File: src/rtl/ofdm_pkg.sv
// Shared constants, enums and bin-classification helpers for the OFDM TX symbol sequencer.
package ofdm_pkg;
  localparam int NFFT  = 64;
  localparam int NCP   = 16;
  localparam int NDATA = 48;
  localparam int NSAMP = NFFT + NCP;

  // Subcarrier walk k = -32..31 maps to bins 32..63, 0..31
  localparam logic [5:0] FIRST_BIN = 6'(NFFT / 2);
  localparam logic [5:0] LAST_BIN  = 6'(NFFT / 2 - 1);

  // Scrambler x^7 + x^4 + 1: taps on b7 (bit 6) and b4 (bit 3)
  localparam logic [6:0] LFSR_TAPS = 7'b1001000;
  localparam logic [6:0] LFSR_SEED = 7'b1111111;

  // Pilots at k = -21, -7, 7, 21; only k = 21 carries the inverted sign
  localparam logic [5:0] PILOT_BIN [4] = '{6'd43, 6'd57, 6'd7, 6'd21};
  localparam logic [3:0] PILOT_NEG = 4'b1000;

  typedef enum logic [1:0] {BIN_NULL, BIN_PILOT, BIN_DATA} bin_class_t;
  typedef enum logic [2:0] {ST_IDLE, ST_LOAD, ST_START, ST_WAIT, ST_OUT} state_t;

  function automatic bin_class_t bin_class(input logic [5:0] bin);
    bin_class_t c;
    c = BIN_DATA;
    // DC bin plus the guard band k = 27..31, -32..-27 (bins 27..37)
    if (bin == 6'd0 || (bin >= 6'd27 && bin <= 6'd37)) c = BIN_NULL;
    for (int i = 0; i < 4; i++)
      if (bin == PILOT_BIN[i]) c = BIN_PILOT;
    return c;
  endfunction

  function automatic logic pilot_neg(input logic [5:0] bin);
    logic n;
    n = 1'b0;
    for (int i = 0; i < 4; i++)
      if (bin == PILOT_BIN[i]) n = PILOT_NEG[i];
    return n;
  endfunction
endpackage

File: src/rtl/ofdm_pilot_lfsr.sv
// Per-symbol pilot polarity generator; pol = 1 means the pilots are inverted this symbol.
module ofdm_pilot_lfsr
  import ofdm_pkg::*;
(
  input  logic clk,
  input  logic rst,
  input  logic seed,
  input  logic step,
  output logic pol
);
  logic [6:0] state;
  logic       fb;

  assign fb  = ^(state & LFSR_TAPS);
  assign pol = fb;

  always_ff @(posedge clk or posedge rst) begin
    if (rst)       state <= LFSR_SEED;
    else if (seed) state <= LFSR_SEED;
    else if (step) state <= {state[5:0], fb};
  end
endmodule

File: src/rtl/ofdm_symbol_ctrl.sv
// Builds each 64-bin frequency frame for the IFFT, runs the transform, and streams
// out cyclic prefix plus body through a 2-entry fall-through output FIFO.
module ofdm_symbol_ctrl
  import ofdm_pkg::*;
#(
  parameter int                W         = 16,
  parameter logic signed [W-1:0] PILOT_AMP = 16'sd11585
) (
  input  logic                clk,
  input  logic                rst,
  input  logic                frm_start,
  input  logic [7:0]          frm_nsym,
  output logic                frm_busy,
  output logic                frm_done,
  input  logic                din_valid,
  output logic                din_ready,
  input  logic signed [W-1:0] din_re,
  input  logic signed [W-1:0] din_im,
  output logic                ifft_wr_en,
  output logic [5:0]          ifft_wr_addr,
  output logic signed [W-1:0] ifft_wr_re,
  output logic signed [W-1:0] ifft_wr_im,
  output logic                ifft_start,
  input  logic                ifft_done,
  output logic                ifft_rd_en,
  output logic [5:0]          ifft_rd_addr,
  input  logic signed [W-1:0] ifft_rd_re,
  input  logic signed [W-1:0] ifft_rd_im,
  output logic                dout_valid,
  input  logic                dout_ready,
  output logic signed [W-1:0] dout_re,
  output logic signed [W-1:0] dout_im,
  output logic                dout_last
);
  state_t              state;
  logic [5:0]          bin;
  logic [7:0]          nsym;
  logic [7:0]          sym_cnt;
  logic [6:0]          rd_idx;
  logic [6:0]          out_cnt;
  logic                rd_pending;
  logic [1:0]          fifo_cnt;
  logic signed [W-1:0] head_re, head_im, tail_re, tail_im;
  bin_class_t          cls;
  logic                pol, load_adv, last_sym, pop;
  logic signed [W-1:0] pilot_val;

  assign cls       = bin_class(bin);
  assign load_adv  = (state == ST_LOAD) && (cls != BIN_DATA || din_valid);
  assign din_ready = (state == ST_LOAD) && (cls == BIN_DATA);
  assign frm_busy  = (state != ST_IDLE);
  assign last_sym  = (sym_cnt == nsym - 8'd1);
  assign pilot_val = (pilot_neg(bin) ^ pol) ? -PILOT_AMP : PILOT_AMP;

  ofdm_pilot_lfsr u_lfsr (
    .clk  (clk),
    .rst  (rst),
    .seed (state == ST_IDLE && frm_start),
    .step (load_adv && bin == LAST_BIN),
    .pol  (pol)
  );

  // Only issue a read when its data is guaranteed a FIFO slot on arrival
  assign ifft_rd_en   = (state == ST_OUT) && (rd_idx < 7'(NSAMP)) &&
                        (({1'b0, fifo_cnt} + {2'b00, rd_pending}) < 3'd2);
  // Adding 48 mod 64 maps index 0..15 onto prefix bins 48..63 and 16..79 onto 0..63
  assign ifft_rd_addr = ifft_rd_en ? 6'(rd_idx + 7'(NFFT - NCP)) : 6'd0;

  assign dout_valid = (fifo_cnt != 2'd0) || rd_pending;
  assign dout_re    = (fifo_cnt != 2'd0) ? head_re : (rd_pending ? ifft_rd_re : '0);
  assign dout_im    = (fifo_cnt != 2'd0) ? head_im : (rd_pending ? ifft_rd_im : '0);
  assign dout_last  = dout_valid && last_sym && (out_cnt == 7'(NSAMP - 1));
  assign pop        = dout_valid && dout_ready;

  always_ff @(posedge clk or posedge rst) begin
    if (rst) begin
      state        <= ST_IDLE;
      bin          <= '0;
      nsym         <= '0;
      sym_cnt      <= '0;
      rd_idx       <= '0;
      out_cnt      <= '0;
      ifft_wr_en   <= 1'b0;
      ifft_wr_addr <= '0;
      ifft_wr_re   <= '0;
      ifft_wr_im   <= '0;
      ifft_start   <= 1'b0;
      frm_done     <= 1'b0;
    end else begin
      ifft_wr_en <= 1'b0;
      ifft_start <= 1'b0;
      frm_done   <= 1'b0;
      case (state)
        ST_IDLE: if (frm_start) begin
          nsym    <= (frm_nsym == 8'd0) ? 8'd1 : frm_nsym;
          sym_cnt <= '0;
          bin     <= FIRST_BIN;
          state   <= ST_LOAD;
        end
        ST_LOAD: if (load_adv) begin
          ifft_wr_en   <= 1'b1;
          ifft_wr_addr <= bin;
          case (cls)
            BIN_DATA: begin
              ifft_wr_re <= din_re;
              ifft_wr_im <= din_im;
            end
            BIN_PILOT: begin
              ifft_wr_re <= pilot_val;
              ifft_wr_im <= '0;
            end
            default: begin
              ifft_wr_re <= '0;
              ifft_wr_im <= '0;
            end
          endcase
          bin <= bin + 6'd1;
          if (bin == LAST_BIN) state <= ST_START;
        end
        ST_START: begin
          ifft_start <= 1'b1;
          state      <= ST_WAIT;
        end
        ST_WAIT: if (ifft_done) begin
          rd_idx  <= '0;
          out_cnt <= '0;
          state   <= ST_OUT;
        end
        ST_OUT: begin
          if (ifft_rd_en) rd_idx <= rd_idx + 7'd1;
          if (pop) begin
            out_cnt <= out_cnt + 7'd1;
            if (out_cnt == 7'(NSAMP - 1)) begin
              if (last_sym) begin
                frm_done <= 1'b1;
                state    <= ST_IDLE;
              end else begin
                sym_cnt <= sym_cnt + 8'd1;
                bin     <= FIRST_BIN;
                state   <= ST_LOAD;
              end
            end
          end
        end
        default: state <= ST_IDLE;
      endcase
    end
  end

  // Read data bypasses the FIFO when it is empty, and is parked only if not taken
  always_ff @(posedge clk or posedge rst) begin
    if (rst) begin
      rd_pending <= 1'b0;
      fifo_cnt   <= '0;
      head_re    <= '0;
      head_im    <= '0;
      tail_re    <= '0;
      tail_im    <= '0;
    end else begin
      rd_pending <= ifft_rd_en;
      case (fifo_cnt)
        2'd0: if (rd_pending && !dout_ready) begin
          head_re  <= ifft_rd_re;
          head_im  <= ifft_rd_im;
          fifo_cnt <= 2'd1;
        end
        2'd1: if (pop) begin
          if (rd_pending) begin
            head_re <= ifft_rd_re;
            head_im <= ifft_rd_im;
          end else begin
            fifo_cnt <= 2'd0;
          end
        end else if (rd_pending) begin
          tail_re  <= ifft_rd_re;
          tail_im  <= ifft_rd_im;
          fifo_cnt <= 2'd2;
        end
        default: if (pop) begin
          head_re  <= tail_re;
          head_im  <= tail_im;
          fifo_cnt <= 2'd1;
        end
      endcase
    end
  end
endmodule

File: config.mk
export PLATFORM = asap7
export DESIGN_NAME = ofdm_symbol_ctrl
export DESIGN_NICKNAME = d
export VERILOG_FILES = /design/src/rtl/ofdm_pkg.sv /design/src/rtl/ofdm_pilot_lfsr.sv /design/src/rtl/ofdm_symbol_ctrl.sv
export SDC_FILE = /design/constraint.sdc
export NUM_CORES = 1
export LEC_CHECK = 0
export BUFFER_PORTS_ARGS = -buffer_cell BUFx2_ASAP7_75t_R
export CAP_MARGIN = 5
export CELL_PAD_IN_SITES_DETAIL_PLACEMENT = 1
export CELL_PAD_IN_SITES_GLOBAL_PLACEMENT = 1
export CORE_ASPECT_RATIO = 1.75
export CORE_UTILIZATION = 30
export CORNER = TC
export DETAILED_ROUTE_END_ITERATION = 7
export PLACE_DENSITY_LB_ADDON = 0.2
export SYNTH_ARGS = -nofsm -noshare
export SYNTH_HDL_FRONTEND = slang
export SYNTH_SLANG_ARGS = --single-unit
File: constraint.sdc
# times in ps, capacitances in fF
create_clock -name clk -period 1390 [get_ports clk]
set_clock_uncertainty 20 [all_clocks]
set_input_delay 139 -clock clk [delete_from_list [all_inputs] [get_ports clk]]
set_output_delay 139 -clock clk [all_outputs]
set_load 3 [all_outputs]
File: asap7_excerpts/config.mk
# Excerpt of asap7/config.mk
# A value set with ?= is a default, which the design's own settings replace.
export DONT_USE_CELLS          = *x1p*_ASAP7* *xp*_ASAP7*
export DONT_USE_CELLS          += SDF* ICG*
export IO_PLACER_H             ?= M4
export IO_PLACER_V             ?= M5
export PLACE_DENSITY ?= 0.60
export MIN_ROUTING_LAYER       ?= M2
export MIN_CLK_ROUTING_LAYER   ?= M4
export MAX_ROUTING_LAYER       ?= M7
File: asap7_excerpts/tech.lef
# Excerpt of asap7/lef/asap7_tech_1x_201209.lef
LAYER M2
  TYPE ROUTING ;
  DIRECTION HORIZONTAL ;
  WIDTH 0.018 ;
  PITCH 0.045 0.036 ;
END M2
LAYER M3
  TYPE ROUTING ;
  DIRECTION VERTICAL ;
  PITCH 0.036 ;
  WIDTH 0.018 ;
END M3
LAYER M4
  TYPE ROUTING ;
  DIRECTION HORIZONTAL ;
  PITCH 0.048 ;
  WIDTH 0.024 ;
END M4
LAYER M5
  TYPE ROUTING ;
  DIRECTION VERTICAL ;
  PITCH 0.048 ;
  WIDTH 0.024 ;
END M5
LAYER M6
  TYPE ROUTING ;
  DIRECTION HORIZONTAL ;
  PITCH 0.064 ;
  WIDTH 0.032 ;
END M6
LAYER M7
  TYPE ROUTING ;
  DIRECTION VERTICAL ;
  PITCH 0.064 ;
  WIDTH 0.032 ;
  TYPE ROUTING ;
  DIRECTION VERTICAL ;
END M7
# Excerpt of asap7/lef/asap7sc7p5t_28_R_1x_220121a.lef
SITE asap7sc7p5t
  CLASS CORE ;
  SIZE 0.054 BY 0.270 ;
END asap7sc7p5t
File: asap7_excerpts/setRC.tcl
# Excerpt of asap7/setRC.tcl
# kohm/um and fF/um, for estimates until the routed wires are extracted.
set_layer_rc -layer M2 -resistance 4.62311E-02 -capacitance 1.84542E-01
set_layer_rc -layer M3 -resistance 3.63251E-02 -capacitance 1.53955E-01
set_layer_rc -layer M4 -resistance 2.03083E-02 -capacitance 1.89434E-01
set_layer_rc -layer M5 -resistance 1.93005E-02 -capacitance 1.71593E-01
set_layer_rc -layer M6 -resistance 1.18619E-02 -capacitance 1.76146E-01
set_layer_rc -layer M7 -resistance 1.25311E-02 -capacitance 1.47030E-01
set_wire_rc -signal -resistance 3.23151E-02 -capacitance 1.73323E-01
set_wire_rc -clock -resistance 5.13971E-02 -capacitance 1.44549E-01
File: asap7_excerpts/cells.lib
/* Excerpt of the cell library that the flow read, with its values unchanged. Cells: for some kinds
   of gate, the type with the most instances after synthesis of run 1. It also covers part of the
   worst setup path after layout of run 1. Delay tables are given for some arcs of that path, cut to
   the rows and columns near its slews and loads. Of an arc's conditions, only those that set its
   delay on the path are kept. Units and nominal conditions, the same in each file, are given once.
   Other cells, attributes and tables are omitted. */
/* asap7/lib/NLDM/asap7sc7p5t_AO_RVT_TT_nldm_211120.lib.gz */
library (asap7sc7p5t_AO_RVT_TT_nldm_211120) {
  delay_model : table_lookup;
  capacitive_load_unit (1,ff);
  leakage_power_unit : "1pW";
  time_unit : "1ps";
  voltage_unit : "1V";
  input_threshold_pct_fall : 50;
  input_threshold_pct_rise : 50;
  nom_temperature : 25;
  nom_voltage : 0.7;
  output_threshold_pct_fall : 50;
  output_threshold_pct_rise : 50;
  slew_lower_threshold_pct_fall : 10;
  slew_lower_threshold_pct_rise : 10;
  slew_upper_threshold_pct_fall : 90;
  slew_upper_threshold_pct_rise : 90;
  operating_conditions (PVT_0P7V_25C) {
    process : 1;
    temperature : 25;
    voltage : 0.7;
  }
  lu_table_template (delay_template_7x7_x1) {
    variable_1 : input_net_transition;
    variable_2 : total_output_net_capacitance;
  }
  cell (AO32x1_ASAP7_75t_R) {
    area : 0.11664;
    pin (Y) {
      direction : output;
      function : "(A1 * A2 * A3) + (B1 * B2)";
      max_capacitance : 46.08;
      timing () {
        related_pin : "A2";
        timing_sense : positive_unate;
        timing_type : combinational;
        when : "(A1 * A3 * B1 * !B2)";
        cell_fall (delay_template_7x7_x1) {
          index_1 ("10, 20");
          index_2 ("1.44, 2.88");
          values ( \
            "32.6726, 38.382", \
            "35.2684, 40.9667" \
          );
        }
      }
    }
    pin (A1) {
      direction : input;
      capacitance : 0.502399;
      rise_capacitance : 0.498511;
      fall_capacitance : 0.502399;
    }
    pin (A2) {
      direction : input;
      capacitance : 0.416872;
      rise_capacitance : 0.416872;
      fall_capacitance : 0.413182;
    }
    pin (A3) {
      direction : input;
      capacitance : 0.465327;
      rise_capacitance : 0.465327;
      fall_capacitance : 0.461051;
    }
    pin (B1) {
      direction : input;
      capacitance : 0.443051;
      rise_capacitance : 0.443051;
      fall_capacitance : 0.443037;
    }
    pin (B2) {
      direction : input;
      capacitance : 0.401133;
      rise_capacitance : 0.401133;
      fall_capacitance : 0.395474;
    }
  }
}
/* asap7/lib/NLDM/asap7sc7p5t_INVBUF_RVT_TT_nldm_220122.lib.gz */
library (asap7sc7p5t_INVBUF_RVT_TT_nldm_211120) {
  lu_table_template (delay_template_7x7_x1) {
    variable_1 : input_net_transition;
    variable_2 : total_output_net_capacitance;
  }
  cell (BUFx2_ASAP7_75t_R) {
    area : 0.0729;
    pin (Y) {
      direction : output;
      function : "A";
      max_capacitance : 92.16;
      timing () {
        related_pin : "A";
        timing_sense : positive_unate;
        timing_type : combinational;
        cell_fall (delay_template_7x7_x1) {
          index_1 ("40, 80");
          index_2 ("1.44, 2.88, 5.76");
          values ( \
            "30.2713, 33.4216, 38.7057", \
            "39.1506, 42.5447, 48.1008" \
          );
        }
      }
    }
    pin (A) {
      direction : input;
      capacitance : 0.534279;
      rise_capacitance : 0.534279;
      fall_capacitance : 0.53423;
    }
  }
  cell (INVx1_ASAP7_75t_R) {
    area : 0.04374;
    leakage_power () {
      value : 51.1588;
    }
    pin (Y) {
      direction : output;
      function : "!A";
      max_capacitance : 46.08;
      timing () {
        related_pin : "A";
        timing_sense : negative_unate;
        timing_type : combinational;
        cell_fall (delay_template_7x7_x1) {
          index_1 ("40, 80, 160");
          index_2 ("2.88, 5.76");
          values ( \
            "24.5832, 35.049", \
            "33.1966, 47.1425", \
            "44.3655, 63.7283" \
          );
        }
      }
    }
    pin (A) {
      direction : input;
      capacitance : 0.619928;
      rise_capacitance : 0.619928;
      fall_capacitance : 0.619647;
    }
  }
}
/* asap7/lib/NLDM/asap7sc7p5t_OA_RVT_TT_nldm_211120.lib.gz */
library (asap7sc7p5t_OA_RVT_TT_nldm_211120) {
  lu_table_template (delay_template_7x7_x1) {
    variable_1 : input_net_transition;
    variable_2 : total_output_net_capacitance;
  }
  cell (OA21x2_ASAP7_75t_R) {
    area : 0.10206;
    leakage_power () {
      value : 177.822;
    }
    pin (Y) {
      direction : output;
      function : "(A1 * B) + (A2 * B)";
      max_capacitance : 92.16;
      timing () {
        related_pin : "A2";
        timing_sense : positive_unate;
        timing_type : combinational;
        cell_fall (delay_template_7x7_x1) {
          index_1 ("10, 20, 40");
          index_2 ("11.52, 23.04");
          values ( \
            "44.415, 63.4473", \
            "47.5623, 66.6215", \
            "53.5663, 72.6427" \
          );
        }
      }
    }
    pin (A1) {
      direction : input;
      capacitance : 0.554684;
      rise_capacitance : 0.547145;
      fall_capacitance : 0.554684;
    }
    pin (A2) {
      direction : input;
      capacitance : 0.584891;
      rise_capacitance : 0.583924;
      fall_capacitance : 0.584891;
    }
    pin (B) {
      direction : input;
      capacitance : 0.572654;
      rise_capacitance : 0.572654;
      fall_capacitance : 0.565111;
    }
  }
}
/* asap7/lib/NLDM/asap7sc7p5t_SEQ_RVT_TT_nldm_220123.lib */
library (asap7sc7p5t_SEQ_RVT_TT_nldm_220123) {
  lu_table_template (delay_template_7x7) {
    variable_1 : input_net_transition;
    variable_2 : total_output_net_capacitance;
  }
  cell (DFFASRHQNx1_ASAP7_75t_R) {
    area : 0.37908;
    leakage_power () {
      value : 288.555;
    }
    pin (QN) {
      direction : output;
      function : "IQN";
      max_capacitance : 46.08;
      timing () {
        related_pin : "CLK";
        timing_sense : non_unate;
        timing_type : rising_edge;
        cell_rise (delay_template_7x7) {
          index_1 ("10, 20, 40");
          index_2 ("5.76, 11.52");
          values ( \
            "80.8384, 105.117", \
            "84.197, 108.496", \
            "89.7751, 114.05" \
          );
        }
      }
    }
    pin (CLK) {
      direction : input;
      capacitance : 0.462899;
      rise_capacitance : 0.462899;
      fall_capacitance : 0.461096;
    }
    pin (D) {
      direction : input;
      capacitance : 0.561679;
      rise_capacitance : 0.561679;
      fall_capacitance : 0.558755;
    }
    pin (RESETN) {
      direction : input;
      capacitance : 0.73979;
      rise_capacitance : 0.73979;
      fall_capacitance : 0.737324;
    }
    pin (SETN) {
      direction : input;
      capacitance : 1.07945;
      rise_capacitance : 1.07724;
      fall_capacitance : 1.07945;
    }
    ff (IQN,IQNN) {
      clear : "!SETN";
      clocked_on : "CLK";
      next_state : "!D";
      preset : "!RESETN";
    }
  }
}
/* asap7/lib/NLDM/asap7sc7p5t_SIMPLE_RVT_TT_nldm_211120.lib.gz */
library (asap7sc7p5t_SIMPLE_RVT_TT_nldm_211120) {
  lu_table_template (delay_template_7x7_x1) {
    variable_1 : input_net_transition;
    variable_2 : total_output_net_capacitance;
  }
  cell (AND2x2_ASAP7_75t_R) {
    area : 0.08748;
    pin (Y) {
      direction : output;
      function : "(A * B)";
      max_capacitance : 92.16;
      timing () {
        related_pin : "B";
        timing_sense : positive_unate;
        timing_type : combinational;
        cell_fall (delay_template_7x7_x1) {
          index_1 ("40, 80");
          index_2 ("11.52, 23.04");
          values ( \
            "49.0644, 67.8802", \
            "58.8166, 77.7734" \
          );
        }
      }
    }
    pin (A) {
      direction : input;
      capacitance : 0.483326;
      rise_capacitance : 0.483326;
      fall_capacitance : 0.470103;
    }
    pin (B) {
      direction : input;
      capacitance : 0.526322;
      rise_capacitance : 0.526025;
      fall_capacitance : 0.526322;
    }
  }
  cell (OR4x1_ASAP7_75t_R) {
    area : 0.10206;
    pin (Y) {
      direction : output;
      function : "(A) + (B) + (C) + (D)";
      max_capacitance : 46.08;
      timing () {
        related_pin : "A";
        timing_sense : positive_unate;
        timing_type : combinational;
        cell_fall (delay_template_7x7_x1) {
          index_1 ("40, 80");
          index_2 ("0.72, 1.44");
          values ( \
            "40.6072, 44.657", \
            "49.3428, 53.5045" \
          );
        }
      }
    }
    pin (A) {
      direction : input;
      capacitance : 0.596175;
      rise_capacitance : 0.596175;
      fall_capacitance : 0.592498;
    }
    pin (B) {
      direction : input;
      capacitance : 0.551855;
      rise_capacitance : 0.541074;
      fall_capacitance : 0.551855;
    }
    pin (C) {
      direction : input;
      capacitance : 0.547777;
      rise_capacitance : 0.537029;
      fall_capacitance : 0.547777;
    }
    pin (D) {
      direction : input;
      capacitance : 0.567232;
      rise_capacitance : 0.554792;
      fall_capacitance : 0.567232;
    }
  }
}
* Use of the excerpt's cells after synthesis of run 1
Cells by type:
- DFFASRHQNx1 | number 154, area of all instances 58.378 um^2
- OA21x2 | number 114, area of all instances 11.635 um^2
- INVx1 | number 111, area of all instances 4.855 um^2
- BUFx2 | number 47, area of all instances 3.426 um^2
- AO32x1 | number 20, area of all instances 2.333 um^2
- OR4x1 | number 18, area of all instances 1.837 um^2
- AND2x2 | number 14, area of all instances 1.225 um^2
- other types (34) | number 401, area of all instances 41.903 um^2
- all cells | number 879, area of all instances 125.592 um^2

* Slew, load and delay along the final worst setup path of run 1
With extracted wires. A load is pins plus wire; the timer also models wire resistance, so a delay can differ from the table's value at that load.
Launch: kind flip-flop to output port, launch clock arrival 79.3 ps
Arcs:
- DFFASRHQNx1 | timing arc CLK -> QN, edge in and out rise -> rise, wire delay to the input 0.0 ps, input transition 13.7 ps, fanout 10, load capacitance 7.20 fF, arc delay 87.8 ps
- INVx1 | timing arc A -> Y, edge in and out rise -> fall, wire delay to the input 0.4 ps, input transition 77.7 ps, fanout 8, load capacitance 5.54 fF, arc delay 45.1 ps
- OR4x1 | timing arc A -> Y, edge in and out fall -> fall, wire delay to the input 0.5 ps, input transition 54.7 ps, fanout 1, load capacitance 0.60 fF, arc delay 43.1 ps
- AO32x1 | timing arc A2 -> Y, edge in and out fall -> fall, wire delay to the input 0.0 ps, input transition 14.0 ps, fanout 3, load capacitance 1.96 fF, arc delay 35.7 ps
- OA21x2 | timing arc A2 -> Y, edge in and out fall -> fall, wire delay to the input 0.1 ps, input transition 20.5 ps, fanout 17, load capacitance 18.75 fF, arc delay 58.1 ps
- AND2x2 | timing arc B -> Y, edge in and out fall -> fall, wire delay to the input 1.4 ps, input transition 74.8 ps, fanout 17, load capacitance 12.12 fF, arc delay 56.7 ps
- BUFx2 | timing arc A -> Y, edge in and out fall -> fall, wire delay to the input 3.3 ps, input transition 51.1 ps, fanout 1, load capacitance 3.22 fF, arc delay 36.4 ps
End of the path: arrival time 448.3 ps, required time 1231.0 ps, path slack 782.7 ps

==> results of run 1 <==
==> layer usage <==
layer | routed length (um) | GRT usage | vias up | share of wire
M6 | 0 | 0 | 0 | 0
M4 | 163 | 0.01919 | 90 | 0.057
M2 | 1104 | 0.1426 | 5026 | 0.39
M1 | - | - | 3381 | -
M7 | 0 | 0 | - | 0
M3 | 1486 | 0.1512 | 307 | 0.52
M5 | 85 | 0.02140 | 0 | 0.030
==> synthesized netlist by cell type (22+ instances only) <==
library cell | number | area share
OAI21x1 | 23 | 0.021
AO22x1 | 33 | 0.034
AOI21x1 | 33 | 0.031
OR3x1 | 24 | 0.017
NOR2x1 | 45 | 0.031
INVx1 | 111 | 0.039
AO21x1 | 57 | 0.040
OA21x2 | 114 | 0.093
BUFx2 | 47 | 0.027
NAND2x1 | 94 | 0.065
AND3x1 | 22 | 0.015
DFFASRHQNx1 | 154 | 0.46
==> final cells by class <==
type	count	area, um2
multi-input cells	555	57.28
repair buffers	165	12.15
tie cells	154	6.736
clock inverters	12	1.706
flip-flops and latches	154	58.38
fillers	2429	258.5
inverters	112	5.016
well taps	198	5.774
clock buffers	20	5.788
==> logic make-up (layout without fill, tap and decap cells) <==
| family | count (synthesis) | after routing | share of synthesized area |
|---|---|---|---|
| other | 1 | 154 | 0.0003483 |
| XOR/XNOR | 14 | 14 | 0.01799 |
| buffers and inverters | 169 | 309 | 0.07883 |
| AND/OR/NAND/NOR | 245 | 245 | 0.1799 |
| flip-flops | 154 | 154 | 0.4648 |
| AO/OA/AOI/OAI | 296 | 296 | 0.2581 |
==> sequential cells by signal (all words and copies together), names as in the netlist, 3 cells and up <==
name,flops
bin,6
head_im,16
head_re,16
ifft_wr_addr,6
ifft_wr_im,16
ifft_wr_re,16
nsym,8
out_cnt,7
rd_idx,7
state,3
sym_cnt,8
tail_im,16
tail_re,16
u_lfsr.state,7
==> where the power goes <==
group          internal (mW)  total, mW  switching, mW
clock                 0.0934      0.159         0.0654
sequential             0.183      0.225         0.0416
combinational          0.119      0.250          0.131
total                  0.396      0.634          0.238
==> path summary, 6_finish.rpt <==
| kind | start | to | slack, ps | depth (start not counted) |
|---|---|---|---|---|
| max | bin[1] | din_ready | 783 | 6 |
| min | rd_idx[6] | rd_idx[6] | 37 | 1 |
| max reg2reg | fifo_cnt[0] | head_im[10] | 909 | 7 |
| min reg2reg | rd_idx[6] | rd_idx[6] | 37 | 1 |
| max in group asynchronous | rst | rd_idx[5] | 1124 | 3 |
| min in group asynchronous | rst | ifft_wr_im[3] | 63 | 2 |
==> critical path, cell delays in order (launching register included) <==
cell	delay, ps
DFFASRHQNx1	88
INVx1	45
OR4x1	43
AO32x1	36
OA21x2	58
AND2x2	57
BUFx2	36
==> placed cells by master (no fill, tap or decap), types with 2 or more instances in the layout <==
cell	synthesis	layout
BUFx2	47	162
DFFASRHQNx1	154	154
TIEHIx1	1	154
OA21x2	114	114
INVx1	111	109
NAND2x1	94	94
AO21x1	57	57
NOR2x1	45	45
AOI21x1	33	33
AO22x1	33	32
OR3x1	24	24
OAI21x1	23	23
AND3x1	22	22
AO32x1	20	20
OR4x1	18	18
BUFx16f	0	16
AND2x2	14	14
OR2x2	11	11
XNOR2x2	8	8
OA211x2	5	5
XOR2x2	5	5
NOR3x1	5	5
AND4x1	4	4
INVx4	0	4
INVx5	1	3
AO31x2	3	3
INVx6	0	3
BUFx3	2	3
AND5x1	2	2
OR5x1	2	2
AOI211x1	2	2
AOI22x1	2	2
BUFx10	0	2
==> through the flow <==
step / utilization / total power, mW / cells
final: 0.3715 / 0.6339 / 1370
after detailed placement: 0.3533 / 0.4798 / 1338
after global placement: 0.3533 / 0.4777 / 1338
after global routing: 0.3715 / 0.6596 / 1370
after CTS: 0.3715 / 0.6409 / 1370
after floorplan: - / 0.4409 / 1032
==> impl_table.tex, run 1 <==
\begin{tabular}{lr}
\hline
Metric & Value \\
\hline
\multicolumn{2}{l}{\textbf{Global routing}} \\
\quad Wire length of the first global-routing pass & 4478 um \\
\quad Largest net degree at the start of global routing & 98 \\
\quad Overflow after GRT & 0 \\
\quad Total GRT Usage & 0.06891 \\
\quad Via count of the first global-routing pass & 8620 \\
\multicolumn{2}{l}{\textbf{Worst setup path}} \\
\quad Type of the worst setup path & flip-flop to primary output \\
\quad Data required time of the critical path & 1231 ps \\
\quad Setup crit start kind & flip-flop \\
\quad Endpoint kind of the worst setup timing path & primary output \\
\quad Critical Path Fanout Max & 17 \\
\quad Data arrival time of the critical path & 448 ps \\
\multicolumn{2}{l}{\textbf{STA}} \\
\quad Number of endpoints with negative hold slack in the final report & 0 \\
\quad Max Transition Viols Final & 0 \\
\quad Top achievable clock speed & 1.647 GHz \\
\quad Worst hold slack & 37.02 ps \\
\quad Share of the cycle needed by the critical path after routing & 0.4369 \\
\quad Worst Max-Slew Pin Slew & 239.2 ps \\
\quad Final period demand of the worst path & 607.3 ps \\
\quad Worst slew margin relative to its limit & 0.2525 \\
\quad Finish-stage setup viols & 0 \\
\quad Summed negative setup slack over all endpoints & 0 ps \\
\quad Final Worst Setup Slack & 782.7 ps \\
\quad RSZ-0062 raised after global routing & false \\
\multicolumn{2}{l}{\textbf{Detailed routing}} \\
\quad Antenna Violating Nets Remaining & 0 \\
\quad Remaining design rule violation count & 0 \\
\quad DR pass1 iterations & 3 \\
\quad Detail-routed net length per standard cell & 2.073 um \\
\quad Detailed Route WL & 2840 um \\
\quad Vias per cell & 6.426 \\
\quad Starting DRC count in detailed routing & 93 \\
\quad Total number of vias & 8804 \\
\multicolumn{2}{l}{\textbf{Placed design}} \\
\quad Detailed Place HPWL & 2009 um \\
\quad Instance area after placement & 145.3 um2 \\
\quad Setup Slack @ Placement & 871.1 ps \\
\quad Gp weighted congestion & 0.5214 \\
\quad Input/output buffers & 161 \\
\multicolumn{2}{l}{\textbf{Clock tree}} \\
\quad Root Driver & BUFx8 \\
\quad Number of sinks driven by the clock tree & 154 \\
\quad Post-CTS Hold Fix Bufs & 0 \\
\quad TritonCTS clock tree & built \\
\quad Number of buffers added by the clock tree synthesis step & 17 \\
\quad Clock-pin slew reported for the worst setup and hold paths after clock tree synthesis & 14 ps \\
\quad Post-CTS setup-driven buffer insertion count & 0 \\
\quad PostCTS Resize Cnt & 0 \\
\quad Clock Latency Late Sink & 80 ps \\
\quad Largest buffer count on any clock path & 2 \\
\quad Number of H-tree levels & 4 \\
\multicolumn{2}{l}{\textbf{Logic synthesis}} \\
\quad Share of the yosys chip area belonging to registers & 0.4648 \\
\quad Top flip-flop cell by instance count after synthesis & DFFASRHQNx1 \\
\quad Number of warning messages in the yosys log & 1 \\
\quad Number of distinct library cells after synthesis & 41 \\
\quad Post-synthesis instance area & 125.6 um2 \\
\quad Synthesized flop and latch total & 154 \\
\quad Mean instance size in the synthesized netlist & 0.1429 um2 \\
\quad Number of instances in the synthesized netlist & 879 \\
\quad FFs w/ async S/R, synth & 1.000 \\
\multicolumn{2}{l}{\textbf{Outcome}} \\
\quad Outcome & finished clean \\
\multicolumn{2}{l}{\textbf{Pwr}} \\
\quad Peak supply drop & 1.233 mV \\
\quad PwrDens & 4148 nW/um2 \\
\quad Leakage Power & 109.1 nW \\
\multicolumn{2}{l}{\textbf{Layout}} \\
\quad ANT cells & 0 \\
\quad Fin area & 152.8 um2 \\
\quad Share of final-layout standard cells stronger than drive strength 1 & 0.3123 \\
\quad Layout overhead on the synthesized area & 21.69\% \\
\quad Number of nets in the layout & 1237 \\
\multicolumn{2}{l}{\textbf{Die}} \\
\quad Initial cell density of the core & 0.3053 \\
\quad Die Y & 29.07 um \\
\quad Total die area & 507.7 um2 \\
\quad Die width & 17.47 um \\
\quad Number of cell rows & 99 \\
\quad Placeable core area & 411.4 um2 \\
\quad Total I/O pin count & 162 \\
\multicolumn{2}{l}{\textbf{Job}} \\
\quad MaxCap Viol Count & 0 \\
\multicolumn{2}{l}{\textbf{Hold path}} \\
\quad Hold crit path type & flip-flop to flip-flop \\
\hline
\end{tabular}
Note: power is estimated with default switching activity, not from simulation.
==> inputs of run 2 (changes only) <==
- clock period: 1390 -> 510 ps (I/O delays scaled with it)
==> impl_table.tex, run 2 (synthesis results as in run 1) <==
\begin{tabular}{lr}
\hline
Metric & Value \\
\hline
\multicolumn{2}{l}{\textbf{Layout}} \\
\quad Most used cells in the layout excluding fill and tap cells & BUFx2 (323), DFFASRHQNx1 (154), TIEHIx1 (154) \\
\quad Layout fillers & 2609 \\
\quad FF/Latch Area & 58.38 um2 \\
\quad Multi-input logic area & 57.28 um2 \\
\quad Most common cell after layout, fill and taps aside & BUFx2 \\
\quad Share of final-layout standard cells stronger than drive strength 1 & 0.3981 \\
\quad Number of nets in the layout & 1404 \\
\quad Layout overhead on the synthesized area & 31.60\% \\
\quad ANT cells & 0 \\
\multicolumn{2}{l}{\textbf{Placed design}} \\
\quad Setup Slack @ Placement & 97.13 ps \\
\quad Detailed Place HPWL & 2029 um \\
\quad Gp weighted congestion & 0.5334 \\
\quad Input/output buffers & 161 \\
\multicolumn{2}{l}{\textbf{Hold path}} \\
\quad Hold crit path type & primary input to flip-flop \\
\quad Depth of the worst hold-timing path & 2 \\
\quad Endpoint of the worst hold path & ifft\_wr\_im[12] \\
\quad Startpoint of the most critical hold path & din\_valid \\
\multicolumn{2}{l}{\textbf{Worst setup path}} \\
\quad Critical Path Fanout Max & 17 \\
\quad Origin of the critical flop-to-flop path & bin[1] \\
\quad Flop2flop setup slack & 91 ps \\
\quad Data arrival time of the critical path & 402 ps \\
\quad Cells along the critical path & INVx1 -> OR4x1 -> AO32x1 -> OA21x2 -> AND2x2 -> BUFx2 \\
\quad Worst flop-to-flop path endpoint & ifft\_wr\_addr[3] \\
\quad Worst reg2reg path depth & 7 \\
\quad Delay of the slowest cell on the worst path & 89 ps \\
\quad Setup crit start kind & flip-flop \\
\quad Endpoint kind of the worst setup timing path & primary output \\
\quad Type of the worst setup path & flip-flop to primary output \\
\quad First element of the critical path & bin[1] \\
\quad Data required time of the critical path & 439 ps \\
\quad Slowest stage cell on the critical path & DFFASRHQNx1 \\
\multicolumn{2}{l}{\textbf{Global routing}} \\
\quad Total GRT Usage & 0.07274 \\
\quad Wire length of the first global-routing pass & 4801 um \\
\quad Via count of the first global-routing pass & 9457 \\
\quad Largest net degree at the start of global routing & 70 \\
\quad Overflow after GRT & 0 \\
\multicolumn{2}{l}{\textbf{STA}} \\
\quad Final Worst Setup Slack & 36.92 ps \\
\quad Summed negative setup slack over all endpoints & 0 ps \\
\quad Finish-stage setup viols & 0 \\
\quad Final period demand of the worst path & 473.1 ps \\
\quad Number of endpoints with negative hold slack in the final report & 0 \\
\quad Max Transition Viols Final & 0 \\
\quad Share of the cycle needed by the critical path after routing & 0.9276 \\
\quad Worst Max-Slew Pin Slew & 237.7 ps \\
\quad RSZ-0062 raised after global routing & false \\
\quad Worst slew margin relative to its limit & 0.2572 \\
\quad Top achievable clock speed & 2.114 GHz \\
\multicolumn{2}{l}{\textbf{Die}} \\
\quad Die width & 17.47 um \\
\quad Number of cell rows & 99 \\
\quad Initial cell density of the core & 0.3053 \\
\quad Placeable core area & 411.4 um2 \\
\quad Total die area & 507.7 um2 \\
\quad Total I/O pin count & 162 \\
\quad Die Y & 29.07 um \\
\multicolumn{2}{l}{\textbf{Detailed routing}} \\
\quad Detail-routed net length per standard cell & 1.951 um \\
\quad Detailed Route WL & 2998 um \\
\quad Starting DRC count in detailed routing & 124 \\
\quad Vias per cell & 6.256 \\
\quad DR pass1 iterations & 4 \\
\quad Total number of vias & 9616 \\
\quad Remaining design rule violation count & 0 \\
\quad Antenna Violating Nets Remaining & 0 \\
\multicolumn{2}{l}{\textbf{Clock tree}} \\
\quad Clock Latency Late Sink & 81 ps \\
\quad TritonCTS clock tree & built \\
\quad Number of buffers added by the clock tree synthesis step & 17 \\
\quad Number of H-tree levels & 4 \\
\quad Number of sinks driven by the clock tree & 154 \\
\quad Post-CTS setup-driven buffer insertion count & 0 \\
\quad Root Driver & BUFx8 \\
\quad Clock-pin slew reported for the worst setup and hold paths after clock tree synthesis & 13 ps \\
\quad Largest buffer count on any clock path & 2 \\
\multicolumn{2}{l}{\textbf{Pwr}} \\
\quad Leakage Power & 122.0 nW \\
\quad PwrDens & 10600 nW/um2 \\
\quad Peak supply drop & 3.068 mV \\
\multicolumn{2}{l}{\textbf{Job}} \\
\quad MaxCap Viol Count & 0 \\
\multicolumn{2}{l}{\textbf{Outcome}} \\
\quad Outcome & finished clean \\
\hline
\end{tabular}
[run 2: how the worst max path moves through the flow]
stage | depth (start not counted) | endpoint | slack [ps]
after floorplan | 1 | u_lfsr.state[0] | 140
after global placement | 7 | bin[1] | 106
after detailed placement | 7 | bin[1] | 97
after CTS | 6 | din_ready | 34
after global routing | 6 | din_ready | 18
final | 6 | din_ready | 37
[run 2: power breakdown]
part	switching [mW]	total [mW]	internal (mW)	leakage [nW]
clock	0.179	0.426	0.247	10.5
combinational	0.363	0.711	0.348	84.7
sequential	0.114	0.614	0.500	26.9
[run 2: worst max-delay path: cells and delay by family (launching register included)]
| kind | cells | cell delay [ps] |
|---|---|---|
| DFF | 1 | 89 |
| and+or+nand+nor | 2 | 83 |
| buffers and inverters | 2 | 82 |
| AOI/OAI and AO/OA | 2 | 65 |
[run 2: layout make-up]
| type | instances | area share |
|---|---|---|
| multi-input cells | 555 | 0.3466 |
| clock inverters | 13 | 0.01200 |
| repair buffers | 332 | 0.1484 |
| clock buffers | 19 | 0.03379 |
| well taps | 198 | 0.03493 |
| flip-flops and latches | 154 | 0.3532 |
| inverters | 112 | 0.03035 |
| tie cells | 154 | 0.04076 |
[run 2: per-layer routing]
layer / vias up / track usage / wire length [um]
M4: 80 / 0.01857 / 180
M2: 5478 / 0.1563 / 1188
M5: 0 / 0.02196 / 88
M7: - / 0 / 0
M1: 3715 / - / -
M3: 343 / 0.1567 / 1541
M6: 0 / 0 / 0
[run 2: through the flow]
step                      power, mW  area, um2  hold slack (ps)  instances  utilization
after floorplan               1.200      132.3            28.06       1032            -
after detailed placement      1.312      146.0            38.94       1344       0.3548
after global placement        1.306      146.0            38.12       1344       0.3548
final                         1.751      165.3            4.418       1537       0.4018
after CTS                     1.766      165.3           0.5371       1537       0.4018
after global routing          1.819      165.3            1.110       1537       0.4018
[run 2: repair_timing]
item	4_1_cts	5_1_grt
gates resized for setup	0	0
hold buffers	161	0
hold endpoints to repair	166	0
==> inputs of run 3 (changes only) <==
- SYNTH_HIERARCHICAL: not set -> 1
- SYNTH_MINIMUM_KEEP_SIZE: not set -> 0
==> impl_table.tex, run 3 <==
\begin{tabular}{lr}
\hline
Metric & Value \\
\hline
\multicolumn{2}{l}{\textbf{Outcome}} \\
\quad Outcome & finished clean \\
\multicolumn{2}{l}{\textbf{STA}} \\
\quad Number of endpoints with negative hold slack in the final report & 0 \\
\quad RSZ-0062 raised after global routing & false \\
\quad Summed negative setup slack over all endpoints & 0 ps \\
\quad Share of the cycle needed by the critical path after routing & 0.9625 \\
\quad Worst Max-Slew Pin Slew & 213.3 ps \\
\quad Worst slew margin relative to its limit & 0.3335 \\
\quad Finish-stage setup viols & 0 \\
\quad Max Transition Viols Final & 0 \\
\quad Top achievable clock speed & 2.037 GHz \\
\quad Final period demand of the worst path & 490.9 ps \\
\multicolumn{2}{l}{\textbf{Worst setup path}} \\
\quad Data arrival time of the critical path & 420 ps \\
\quad Endpoint kind of the worst setup timing path & primary output \\
\quad Worst reg2reg path depth & 8 \\
\quad Flop2flop setup slack & 84 ps \\
\quad Crit path to & din\_ready \\
\quad Critical Path Fanout Max & 17 \\
\quad Setup crit start kind & flip-flop \\
\quad First element of the critical path & bin[4] \\
\quad Origin of the critical flop-to-flop path & out\_cnt[2] \\
\quad Worst flop-to-flop path endpoint & u\_lfsr/state[0] \\
\quad Data required time of the critical path & 439 ps \\
\quad Type of the worst setup path & flip-flop to primary output \\
\multicolumn{2}{l}{\textbf{Detailed routing}} \\
\quad Antenna Violating Nets Remaining & 0 \\
\quad Vias per cell & 6.151 \\
\quad Total number of vias & 9559 \\
\quad Detail-routed net length per standard cell & 2.000 um \\
\quad Remaining design rule violation count & 0 \\
\quad Starting DRC count in detailed routing & 136 \\
\quad DR pass1 iterations & 3 \\
\quad Detailed Route WL & 3108 um \\
\multicolumn{2}{l}{\textbf{Global routing}} \\
\quad Overflow after GRT & 0 \\
\quad Via count of the first global-routing pass & 9622 \\
\quad Largest net degree at the start of global routing & 80 \\
\quad Wire length of the first global-routing pass & 4958 um \\
\quad Total GRT Usage & 0.07497 \\
\multicolumn{2}{l}{\textbf{Pwr}} \\
\quad Leakage Power & 121.5 nW \\
\quad Cell internal power dissipation & 1.067 mW \\
\quad Reg power frac & 0.347 \\
\quad NetSw & 666.4 uW \\
\quad Clock share of power & 0.247 \\
\quad Share of total power in combinational logic & 0.405 \\
\quad PwrDens & 10420 nW/um2 \\
\quad Total power & 1.733 mW \\
\quad Peak supply drop & 2.915 mV \\
\quad Net switching share of the total power & 0.3845 \\
\multicolumn{2}{l}{\textbf{Layout}} \\
\quad Layout fillers & 2628 \\
\quad Post-route insts no fill & 1554 \\
\quad FF/Latch Area & 58.38 um2 \\
\quad ANT cells & 0 \\
\quad Fin area & 166.3 um2 \\
\quad Share of final-layout standard cells stronger than drive strength 1 & 0.3900 \\
\quad Number of nets in the layout & 1419 \\
\quad Layout overhead on the synthesized area & 31.67\% \\
\quad Most used cells in the layout excluding fill and tap cells & BUFx2 (316), DFFASRHQNx1 (154), TIEHIx1 (154) \\
\quad Most common cell after layout, fill and taps aside & BUFx2 \\
\quad Multi-input logic area & 57.05 um2 \\
\multicolumn{2}{l}{\textbf{Logic synthesis}} \\
\quad Synth top cells by count & DFFASRHQNx1 (154), INVx1 (132), OA21x2 (113), NAND2x1 (93), AO21x1 (58) \\
\quad Dominant cells by area after synthesis & DFFASRHQNx1 (46\%), OA21x2 (9.1\%), NAND2x1 (6.4\%) \\
\quad FFs w/ async S/R, synth & 1.000 \\
\quad Mean instance size in the synthesized netlist & 0.1403 um2 \\
\quad Library cell with the largest summed area after synthesis & DFFASRHQNx1 \\
\quad Number of instances in the synthesized netlist & 900 \\
\quad Top flip-flop cell by instance count after synthesis & DFFASRHQNx1 \\
\quad Number of warning messages in the yosys log & 33 \\
\quad Share of the synthesized area in the top cell type & 0.4623 \\
\quad Post-synthesis instance area & 126.3 um2 \\
\quad Share of the yosys chip area belonging to registers & 0.4623 \\
\quad Synthesized flop and latch total & 154 \\
\quad Most repeated cell in the gate-level netlist after synthesis & DFFASRHQNx1 \\
\quad Number of distinct library cells after synthesis & 40 \\
\multicolumn{2}{l}{\textbf{Clock tree}} \\
\quad PostCTS Resize Cnt & 0 \\
\quad Clock Latency Late Sink & 80 ps \\
\quad Number of H-tree levels & 4 \\
\quad Number of buffers added by the clock tree synthesis step & 17 \\
\quad Root Driver & BUFx8 \\
\quad Clock-pin slew reported for the worst setup and hold paths after clock tree synthesis & 15 ps \\
\quad Number of sinks driven by the clock tree & 154 \\
\quad TritonCTS clock tree & built \\
\quad Largest buffer count on any clock path & 2 \\
\multicolumn{2}{l}{\textbf{Placed design}} \\
\quad Placed Cells incl. Taps & 1368 \\
\quad Instance area after placement & 147.0 um2 \\
\quad Detailed Place HPWL & 2151 um \\
\quad Input/output buffers & 161 \\
\quad Gp weighted congestion & 0.5451 \\
\multicolumn{2}{l}{\textbf{Die}} \\
\quad Total I/O pin count & 162 \\
\quad Die width & 17.51 um \\
\quad Number of cell rows & 100 \\
\quad Die Y & 29.14 um \\
\quad Initial cell density of the core & 0.3028 \\
\quad Total die area & 510.2 um2 \\
\quad Placeable core area & 417.0 um2 \\
\multicolumn{2}{l}{\textbf{Hold path}} \\
\quad Depth of the worst hold-timing path & 5 \\
\quad Hold crit path type & primary input to flip-flop \\
\multicolumn{2}{l}{\textbf{Job}} \\
\quad MaxCap Viol Count & 0 \\
\hline
\end{tabular}
run 3: cell types whose count changed in the layout (fill, tap and decap cells not counted), moves of 3 or more:
cell,change
AO32x1,-19
AOI21x1,+7
BUFx2,-7
CKINVDCx5p33,+3
INVx1,+21
INVx4,-4
OA211x2,+4
OAI21x1,-12
OAI22x1,+18
OR2x2,-3
OR3x1,+9
OR4x1,-6
XOR2x2,+3
run 3: cell families after synthesis:
logic type,Yosys count,synth area share
simple gates,246,0.1787
flops,154,0.4623
other cells,2,0.0006928
buf+inv,192,0.08533
compound gates,291,0.2539
xor+xnor,15,0.01905
run 3: worst min path at each step:
| stage | to | from |
|---|---|---|
| after floorplan | ifft_wr_im[0] | ifft_wr_im[0] |
| after global placement | ifft_wr_im[5] | ifft_wr_im[5] |
| after detailed placement | ifft_wr_im[8] | ifft_wr_im[8] |
| after CTS | ifft_wr_im[2] | din_im[2] |
| after global routing | ifft_wr_im[13] | din_im[13] |
| final | ifft_wr_im[13] | din_im[13] |
run 3: through the flow:
stage	utilization	hold slack [ps]	setup slack (ps)
finish	0.3987	3.421	19.13
detailed placement	0.3526	37.35	86.26
CTS	0.3986	0.02334	17.20
floorplan	-	35.03	40.77
global placement	0.3526	36.99	91.71
global route	0.3987	0.3517	3.738
run 3: per-layer routing:
| metal | global-route usage | vias up | wire (um) |
|---|---|---|---|
| M6 | 0 | 0 | 0 |
| M2 | 0.1634 | 5392 | 1206 |
| M5 | 0.02212 | 0 | 85 |
| M1 | - | 3716 | - |
| M7 | 0 | - | 0 |
| M3 | 0.1588 | 371 | 1599 |
| M4 | 0.02058 | 80 | 216 |
run 3: repair_timing:
| item | in CTS | in global routing |
|---|---|---|
| hold buffers | 153 | 1 |
| setup buffers | 0 | 0 |
| endpoints found under the hold margin | 133 | 1 |
run 3: worst max-delay path, cell delays in order (launching register included):
cell and delay, ps:
DFFASRHQNx1 89, INVx1 38, OR3x1 35, AO32x1 41
OA21x2 61, AND2x2 41, BUFx2 24
run 3: power groups by stage:
stage               sequential, mW  combinational [mW]  clock (mW)
finish                       0.602               0.702       0.429
global route                 0.612               0.741       0.450
CTS                          0.603               0.710       0.439
detailed placement           0.610               0.687           0
global placement             0.608               0.684           0
floorplan                    0.581               0.597           0
run 3: final cells by class:
class / instances / area share
flip-flops and latches: 154 / 0.3511
multi-input cells: 552 / 0.3431
repair buffers: 327 / 0.1458
tie cells: 154 / 0.04051
inverters: 135 / 0.03622
well taps: 200 / 0.03508
clock buffers: 18 / 0.03236
clock inverters: 14 / 0.01578
